`src/rtl/coherence_bus_arbiter.sv`:
```
// coherence_bus_arbiter
//   Arbitrates the shared coherence bus and the unified-memory port between
//   the two per-CPU cache controllers. One requester is granted at a time.
//   The arbiter drives BOCI to the peer cache and sequences the snoop. After
//   the snoop it finishes with either a peer-supplied fill or a unified-memory
//   access that is gated by cpu_dmem_permission.
//
// Ports
//   clk                  system clock, all logic on posedge
//   rst                  synchronous, active-high reset
//   req[1:0]             per-CPU level request, held until done[i]
//   req_op[3:0]          per-CPU op [2i+1:2i]: 00 rd miss, 01 wr miss, 10 inval, 11 writeback
//   req_addr             per-CPU line address [ADDR_W*i +: ADDR_W]
//   snoop_found[1:0]     cpu_search_found from each cache
//   u_rdy                unified memory access complete
//   grant[1:0]           one-hot bus grant, held from GRANT through DONE
//   cpu_search[1:0]      one-cycle snoop strobe to the non-granted cache
//   BOCI                 bus-observed line address of the current winner
//   cpu_datasel[1:0]     fill source: 00 memory, 01 peer, 11 none
//   cpu_dmem_permission  unified-memory permission, winner bit only
//   done[1:0]            one-cycle completion pulse to the winner
//   busy                 high in every state except IDLE
//
// Configuration
//   ARB_FIXED_PRIORITY_EN  defined: CPU0 always wins simultaneous requests.
//                          undefined (default): round-robin on the last grant.

module coherence_bus_arbiter #(
  parameter int unsigned ADDR_W    = 11,
  parameter int unsigned SNOOP_LAT = 1
) (
  input  logic                  clk,
  input  logic                  rst,
  input  logic [1:0]            req,
  input  logic [3:0]            req_op,
  input  logic [2*ADDR_W-1:0]   req_addr,
  input  logic [1:0]            snoop_found,
  input  logic                  u_rdy,
  output logic [1:0]            grant,
  output logic [1:0]            cpu_search,
  output logic [ADDR_W-1:0]     BOCI,
  output logic [1:0]            cpu_datasel,
  output logic [1:0]            cpu_dmem_permission,
  output logic [1:0]            done,
  output logic                  busy
);

  localparam int unsigned CNT_W = 4;

  localparam logic [1:0] OP_INV = 2'b10;
  localparam logic [1:0] OP_WB  = 2'b11;

  localparam logic [1:0] SEL_MEM  = 2'b00;
  localparam logic [1:0] SEL_PEER = 2'b01;
  localparam logic [1:0] SEL_NONE = 2'b11;

  typedef enum logic [2:0] {
    IDLE  = 3'd0,
    GRANT = 3'd1,
    SNOOP = 3'd2,
    MEM   = 3'd3,
    DONE  = 3'd4
  } state_t;

  state_t            state, state_n;
  logic              w_q, w_n;
  logic [1:0]        op_q, op_n;
  logic [CNT_W-1:0]  cnt_q, cnt_n;

  logic [1:0]        grant_n;
  logic [1:0]        search_n;
  logic [ADDR_W-1:0] boci_n;
  logic [1:0]        datasel_n;
  logic [1:0]        perm_n;
  logic [1:0]        done_n;
  logic              busy_n;

  logic              win_c;

`ifdef ARB_FIXED_PRIORITY_EN
  // Fixed priority keeps no last-grant history.
`else
  logic              lp_q, lp_n;
`endif

  // Winner selection among the currently requesting CPUs
  always_comb begin
    win_c = 1'b0;
`ifdef ARB_FIXED_PRIORITY_EN
    win_c = ~req[0];
`else
    if (req == 2'b11) begin
      win_c = ~lp_q;
    end else begin
      win_c = req[1];
    end
`endif
  end

  // State, latched transaction and registered outputs
  always_ff @(posedge clk) begin
    if (rst) begin
      state               <= IDLE;
      w_q                 <= 1'b0;
      op_q                <= 2'b00;
      cnt_q               <= '0;
`ifdef ARB_FIXED_PRIORITY_EN
`else
      lp_q                <= 1'b1;
`endif
      grant               <= 2'b00;
      cpu_search          <= 2'b00;
      BOCI                <= '0;
      cpu_datasel         <= SEL_NONE;
      cpu_dmem_permission <= 2'b00;
      done                <= 2'b00;
      busy                <= 1'b0;
    end else begin
      state               <= state_n;
      w_q                 <= w_n;
      op_q                <= op_n;
      cnt_q               <= cnt_n;
`ifdef ARB_FIXED_PRIORITY_EN
`else
      lp_q                <= lp_n;
`endif
      grant               <= grant_n;
      cpu_search          <= search_n;
      BOCI                <= boci_n;
      cpu_datasel         <= datasel_n;
      cpu_dmem_permission <= perm_n;
      done                <= done_n;
      busy                <= busy_n;
    end
  end

  // Next state and next output values; outputs reflect the state being entered
  always_comb begin
    state_n   = state;
    w_n       = w_q;
    op_n      = op_q;
    cnt_n     = cnt_q;
`ifdef ARB_FIXED_PRIORITY_EN
`else
    lp_n      = lp_q;
`endif
    grant_n   = grant;
    search_n  = 2'b00;
    boci_n    = BOCI;
    datasel_n = cpu_datasel;
    perm_n    = cpu_dmem_permission;
    done_n    = 2'b00;

    unique case (state)
      IDLE: begin
        if (req != 2'b00) begin
          w_n     = win_c;
          op_n    = win_c ? req_op[3:2] : req_op[1:0];
          boci_n  = win_c ? req_addr[2*ADDR_W-1:ADDR_W] : req_addr[ADDR_W-1:0];
          grant_n = 2'b01 << win_c;
          // Writebacks never snoop the peer.
          if (op_n != OP_WB) begin
            search_n = 2'b01 << ~win_c;
          end
          state_n = GRANT;
        end
      end

      GRANT: begin
        if (op_q == OP_WB) begin
          perm_n    = 2'b01 << w_q;
          datasel_n = SEL_NONE;
          state_n   = MEM;
        end else begin
          cnt_n   = CNT_W'(SNOOP_LAT - 1);
          state_n = SNOOP;
        end
      end

      SNOOP: begin
        if (cnt_q == '0) begin
          // The peer's answer is only valid in the last snoop cycle.
          if (op_q == OP_INV) begin
            done_n  = 2'b01 << w_q;
            state_n = DONE;
          end else if (snoop_found[~w_q]) begin
            datasel_n = SEL_PEER;
            done_n    = 2'b01 << w_q;
            state_n   = DONE;
          end else begin
            perm_n    = 2'b01 << w_q;
            datasel_n = SEL_MEM;
            state_n   = MEM;
          end
        end else begin
          cnt_n = cnt_q - CNT_W'(1);
        end
      end

      MEM: begin
        if (u_rdy) begin
          done_n  = 2'b01 << w_q;
          state_n = DONE;
        end
      end

      DONE: begin
`ifdef ARB_FIXED_PRIORITY_EN
`else
        lp_n = w_q;
`endif
        grant_n   = 2'b00;
        perm_n    = 2'b00;
        datasel_n = SEL_NONE;
        state_n   = IDLE;
      end

      default: begin
        grant_n   = 2'b00;
        perm_n    = 2'b00;
        datasel_n = SEL_NONE;
        state_n   = IDLE;
      end
    endcase

    busy_n = (state_n != IDLE);
  end

endmodule

```
`config.mk`:
```
export PLATFORM = asap7
export DESIGN_NAME = coherence_bus_arbiter
export DESIGN_NICKNAME = d
export VERILOG_FILES = /design/src/rtl/coherence_bus_arbiter.sv
export SDC_FILE = /design/constraint.sdc
export NUM_CORES = 1
export LEC_CHECK = 0
export BUFFER_PORTS_ARGS = -buffer_cell BUFx2_ASAP7_75t_R
export CAP_MARGIN = 10
export CORE_ASPECT_RATIO = 1.2
export CORE_MARGIN = 2.5
export CORE_UTILIZATION = 53
export CORNER = TC
export DETAILED_ROUTE_END_ITERATION = 12
export GPL_ROUTABILITY_DRIVEN = 0
export MAX_ROUTING_LAYER = M5
export PLACE_DENSITY = 0.87
export SETUP_SLACK_MARGIN = 20.0
export SYNTH_ARGS = -nofsm -noshare
export SYNTH_HDL_FRONTEND = slang
export SYNTH_SLANG_ARGS = --single-unit
```
`constraint.sdc`:
```
# times in ps, capacitances in fF
create_clock -name clk -period 310 [get_ports clk]
set_clock_uncertainty 15 [all_clocks]
set_input_delay 15.5 -clock clk [delete_from_list [all_inputs] [get_ports clk]]
set_output_delay 15.5 -clock clk [all_outputs]
set_load 2 [all_outputs]
```
==> results.cfg, run 1 <==
[drt]
routed-via-count = 2300
drc = 0
wl_m4_um = 60
first_pass_iters = 4
via_per_inst = 6.44
ant_nets = 0
wl_um = 666
avgRoutedWirePerCell_um = 1.87
drt-m2-wl_um = 219
drt_iter0_drc = 52
m3_length_um = 320

[pwr]
p_clk_share_pct = 20.0
power_switching_share_pct = 32.8
leakage_nw = 30.5
power.density_nw_per_um2 = 10200
p_sw_w = 0.000113
p_int_w = 0.000232
combPwrFrac_pct = 35.2
vdd_drop_max_v = 0.00215
p_seq_share_pct = 44.8

[worst_setup_path]
worstSetupEndpointType = flop
arrival_ps = 308
criticalPathCategory = flop to flop
worst_ep_required_time_ps = 337
critPathMaxFanout = 16
startpoint_type = flop

[clocking]
cts_tree = done
cts_setup_buffers = 0
clkSinkCount = 33
cts_root_buf = BUFx2
cts_buffers = 5
path_clk_slew_ps = 33
h-tree-depth = 2
cts_buffer_depth = 2
clock_latency_ps = 53

[layout]
final_nets = 335
fin_area_um2 = 33.7
num_antenna_cells = 0
final_common_cell = BUFx2
final_cell_mix = 104 x BUFx2, 39 x INVx1, 31 x DFFHQNx1
drive_gt1_share_pct = 54.5
fillers = 199
area_delta_synth_final_pct = 35.1

[synth]
syn-instance-count = 203
synth_area_leaders = DFFHQNx1 39%, OA21x2 9.0%, INVx1 6.8%
synth.distinct_cells = 28
synth-seq-cells = 33
synth_fp_nets = 236
synth_top_area_cell = DFFHQNx1
synth_ff_type = DFFHQNx1
synth_area_per_cell_um2 = 0.123
synthArstFlopShare_pct = 0
yosysTopAreaCellShare_pct = 38.6
synth_area_um2 = 25.0
ys_warn_count = 1
ys_seq_area_share_pct = 38.6

[timing]
period_share_pct = 90.6
setup_viol = 0
slew-limit-headroom_pct = 69.8
tightest_slew_ps = 96.7
slew_viol_final = 0
whs_ps = 1.82
hold_viol = 0
fmax_ghz = 3.56
setup_tns_ps = 0
period_needed_ps = 281
rsz0062_at_grt = false

[global_routing]
first_global_vias = 2154
grt_pass1_wl_um = 1020
grt_start_max_net_pins = 17
gr-usage-all-layers_pct = 7.41
grt_remaining_overflow = 0

[die]
core_area_um2 = 45.3
start_util_pct = 55.1
rows = 27
ios = 55
die_height_um = 12.5
dieArea_um2 = 141
fp.dieW_um = 11.3

[run_status]
outcome = completed

[flow_run]
cap_violations = 0

[hold_path]
hp-class = input pin to flop

[placement]
dp_hpwl_um = 484
io_buffers = 54
postPlaceCellArea_um2 = 29.9
==> final timing paths <==
| kind | start | endpoint | slack (ps) | depth (start not counted) |
|---|---|---|---|---|
| max | state[1] | BOCI[3] | 29 | 5 |
| min | req[1] | cpu_search[0] | 2 | 3 |
| max reg2reg | state[1] | BOCI[3] | 29 | 5 |
| min reg2reg | cnt_q[3] | cnt_q[3] | 51 | 2 |
==> critical path, stage by stage, from the launching register on <==
cell      delay (ps)
DFFHQNx1          76
AND3x2            51
AND3x2            56
AO32x1            36
OA21x2            21
BUFx2             17
==> metal layers <==
| layer | up-vias | global-route usage, % | share of wire (%) |
|---|---|---|---|
| M1 | 911 | - | - |
| M2 | 1171 | 10.6 | 33 |
| M3 | 173 | 12.0 | 48 |
| M4 | 45 | 1.76 | 9.0 |
| M5 | 0 | 3.23 | 9.9 |
| M6 | 0 | - | 0 |
| M7 | - | - | 0 |
==> cells in the mapped netlist, drive strengths merged, types with 2 or more instances <==
master and instances:
AND4 7, AOI21 3, NAND2 5, AO32 13, OAI21 3, AO21 6, BUF 10, OA21 22
AOI211 3, OA211 11, AND3 8, INV 40, AND2 14, OR4 4, OR3 7, DFFHQN 33
NOR2 6, AOI22 2, OR5 2
==> power groups by stage <==
stage | clock network, W | logic [W] | registers, W
floorplan | 0 | 0.0000896 | 0.000158
global placement | 0 | 0.000109 | 0.000160
detailed placement | 0 | 0.000110 | 0.000160
CTS | 0.0000696 | 0.000119 | 0.000154
global route | 0.0000740 | 0.000128 | 0.000155
finish | 0.0000690 | 0.000122 | 0.000155
==> cells by family (layout without fill, tap and decap cells) <==
| group | count (synthesis) | after routing | synth area share (%) |
|---|---|---|---|
| AO/OA/AOI/OAI | 66 | 66 | 30.4 |
| AND/OR/NAND/NOR | 54 | 54 | 20.2 |
| buffers and inverters | 50 | 150 | 10.9 |
| flip-flops | 33 | 33 | 38.6 |
==> metrics by stage <==
| stage | instances | setup WS (ps) | power (W) | utilization [%] |
|---|---|---|---|---|
| 2_1_floorplan | 203 | 56.4 | 0.000248 | - |
| 5_1_grt | 357 | 20.7 | 0.000357 | 74.5 |
| 4_1_cts | 350 | 23.9 | 0.000343 | 73.3 |
| 3_3_place_gp | 305 | 43.0 | 0.000269 | 66.0 |
| 6_report | 357 | 29.1 | 0.000345 | 74.5 |
| 3_5_place_dp | 305 | 37.4 | 0.000270 | 66.0 |
==> layout make-up <==
type                            count  area [µm²]  share of cell area, %
Clock buffer                        7       0.554                   1.64
Inverter                           40        1.76                   5.23
Timing Repair Buffer              102        7.49                   22.2
Sequential cell                    33        9.65                   28.6
Tap cell                           54        1.57                   4.67
Multi-Input combinational cell    120        12.6                   37.4
Clock inverter                      1      0.0729                  0.216
==> what timing repair did <==
action | 4_1_cts | 5_1_grt
endpoints found under the hold margin | 23 | 7
hold buffers | 37 | 7
resized for setup | 0 | 2
setup endpoints to repair | 0 | 2
==> flip-flops by register name (all words and copies together) (netlist names) <==
| signal | flops |
|---|---|
| lp_q | 1 |
| grant | 2 |
| cpu_search | 2 |
| cnt_q | 4 |
| busy | 1 |
| state | 3 |
| BOCI | 11 |
| w_q | 1 |
| cpu_datasel | 2 |
| op_q | 2 |
| cpu_dmem_permission | 2 |
| done | 2 |
Note: power is estimated with default switching activity, not from simulation.
==> run 2, diff against run 1 <==
--- a/config.mk
+++ b/config.mk
@@ -5,17 +5,18 @@
 export SDC_FILE = /design/constraint.sdc
 export NUM_CORES = 1
 export LEC_CHECK = 0
+export ABC_AREA = 1
 export BUFFER_PORTS_ARGS = -buffer_cell BUFx2_ASAP7_75t_R
 export CAP_MARGIN = 10
 export CORE_ASPECT_RATIO = 1.2
-export CORE_MARGIN = 2.5
-export CORE_UTILIZATION = 53
+export CORE_UTILIZATION = 54
 export CORNER = TC
 export DETAILED_ROUTE_END_ITERATION = 12
 export GPL_ROUTABILITY_DRIVEN = 0
 export MAX_ROUTING_LAYER = M5
-export PLACE_DENSITY = 0.87
+export PLACE_DENSITY = 0.88
 export SETUP_SLACK_MARGIN = 20.0
 export SYNTH_ARGS = -nofsm -noshare
 export SYNTH_HDL_FRONTEND = slang
 export SYNTH_SLANG_ARGS = --single-unit
+export TNS_END_PERCENT = 50
==> results.cfg, run 2 <==
[run_status]
outcome = completed

[placement]
io_buffers = 54
postPlaceCellArea_um2 = 32.6
place_inst = 326
dp_hpwl_um = 392

[worst_setup_path]
startpoint_type = flop
criticalPathCategory = flop to flop
worst_ep_required_time_ps = 344
worstSetupEndpointType = flop
critPathMaxFanout = 11
arrival_ps = 318

[layout]
fillers = 182
largest_reg_flops = 11
final_util_pct = 79.1
fin_area_um2 = 38.4
final_cell_mix = 129 x BUFx2, 45 x INVx1, 33 x DFFHQNx1
final_common_cell = BUFx2
reg_top3 = BOCI x11, cnt_q x4, state x3
area_delta_synth_final_pct = 40.2
largest_register = BOCI
final_nets = 379
fin_cells = 403
multi_input_area_um2 = 14.6
drive_gt1_share_pct = 47.6
num_antenna_cells = 0
register_area_um2 = 9.62

[drt]
routed-via-count = 2377
drc = 0
via_per_inst = 5.90
drt_iter0_drc = 34
wl_um = 705
first_pass_iters = 4
avgRoutedWirePerCell_um = 1.75
ant_nets = 0

[flow_run]
cap_violations = 0

[hold_path]
hp-class = input pin to flop

[synth]
synth_top_area_cell = DFFHQNx1
ys_warn_count = 1
synth_ff_type = DFFHQNx1
synth_area_um2 = 27.4
synth_area_per_cell_um2 = 0.126
synth_fp_nets = 251
synth.most_common_cell = INVx1
synth_comb_area_leader = compound AO/OA/AOI/OAI gates
synth_xor_area_share_pct = 0
ys_seq_area_share_pct = 35.1
synth_area_leaders = DFFHQNx1 35%, AOI21x1 8.1%, NAND2x1 8.0%
synthAdderAreaFrac_pct = 0
synthArstFlopShare_pct = 0
synth_compound_area_share_pct = 27.8
synthSimpleGateAreaFrac_pct = 25.6
syn-instance-count = 218
synth_top_cells_by_count = 45 x INVx1, 33 x DFFHQNx1, 25 x NAND2x1
synth.distinct_cells = 29
yosysTopAreaCellShare_pct = 35.1
synth-seq-cells = 33

[clocking]
cts_buffer_depth = 2
cts_setup_buffers = 0
cts_buffers = 5
path_clk_slew_ps = 33
cts_tree = done
cts_root_buf = BUFx2
clock_latency_ps = 54
clkSinkCount = 33
h-tree-depth = 2

[timing]
hold_viol = 0
fmax_ghz = 3.53
setup_viol = 0
slew_viol_final = 0
period_needed_ps = 283
setup_tns_ps = 0
tightest_slew_ps = 90.4
rsz0062_at_grt = false
slew-limit-headroom_pct = 71.8
whs_ps = 1.12
period_share_pct = 91.4

[die]
rows = 28
start_util_pct = 56.5
dieArea_um2 = 83.4
fp.dieW_um = 8.51
die_height_um = 9.81
core_area_um2 = 48.6
ios = 55

[global_routing]
first_global_vias = 2303
use_m3_pct = 21.3
grt_busiest_layer = M3
grtUsagem2_pct = 21.2
grt_use_m4_pct = 3.31
grt_pass1_wl_um = 1060
gr-usage-all-layers_pct = 13.4
grt_remaining_overflow = 0
grt_start_max_net_pins = 22

[pwr]
power.density_nw_per_um2 = 13500
leakage_nw = 32.2
vdd_drop_max_v = 0.00315
## run 2: changes by cell type after synthesis, moves of 8 or more
cell and delta:
NAND2x1 +21, AOI21x1 +16, OA21x2 -14, AO32x1 -13, OA211x2 -10, AND2x2 -9, AOI22x1 +9, OAI21x1 +8
## run 2: cell families (layout without fill, tap and decap cells)
family	count (synthesis)	in the layout
buf+inv	55	184
flops	33	33
compound gates	64	64
simple gates	66	66
## run 2: repair_timing
item                                    in CTS  in global routing
endpoints found under the setup margin       0                  0
hold buffers                                65                  4
endpoints found under the hold margin       22                  4
gates resized for setup                      0                  0
## run 2: power breakdown
group          switching [W]  total (W)  internal, W  leakage [nW]
Clock              0.0000450  0.0000914    0.0000464          1.02
Sequential         0.0000196   0.000184     0.000164          7.36
Combinational       0.000146   0.000242    0.0000966          23.8
## run 2: critical path, cell delays in order, from the launching register on
cell and delay (ps):
DFFHQNx1 89, NAND3x2 43, AO21x1 45, NOR2x2 44, NAND2x1 26, AOI21x1 14
## run 2: final cells by class
cell class                      instances  area share [%]
Tap cell                               56            4.25
Clock buffer                            8            2.20
Sequential cell                        33            25.0
Multi-Input combinational cell        130            38.1
Inverter                               47            5.61
Timing Repair Buffer                  129            24.8
## run 2: path summary, 6_finish.rpt
| path | start | to | slack [ps] | cells after the start |
|---|---|---|---|---|
| min reg2reg | cpu_datasel[0] | cpu_datasel[0] | 49 | 3 |
| min | req_addr[11] | BOCI[0] | 1 | 5 |
| max reg2reg | state[2] | BOCI[0] | 27 | 5 |
| max | state[2] | BOCI[0] | 27 | 5 |
## run 2: metrics by stage
step	setup slack, ps	power [W]
global route	19.6	0.000532
finish	26.6	0.000517
global placement	37.0	0.000406
CTS	33.1	0.000506
detailed placement	31.5	0.000409
floorplan	46.2	0.000376
## run 2: metal layers
layer,vias up,wire (µm)
M5,0,32
M2,1224,233
M4,38,82
M1,950,-
M6,0,0
M3,165,357
M7,-,0
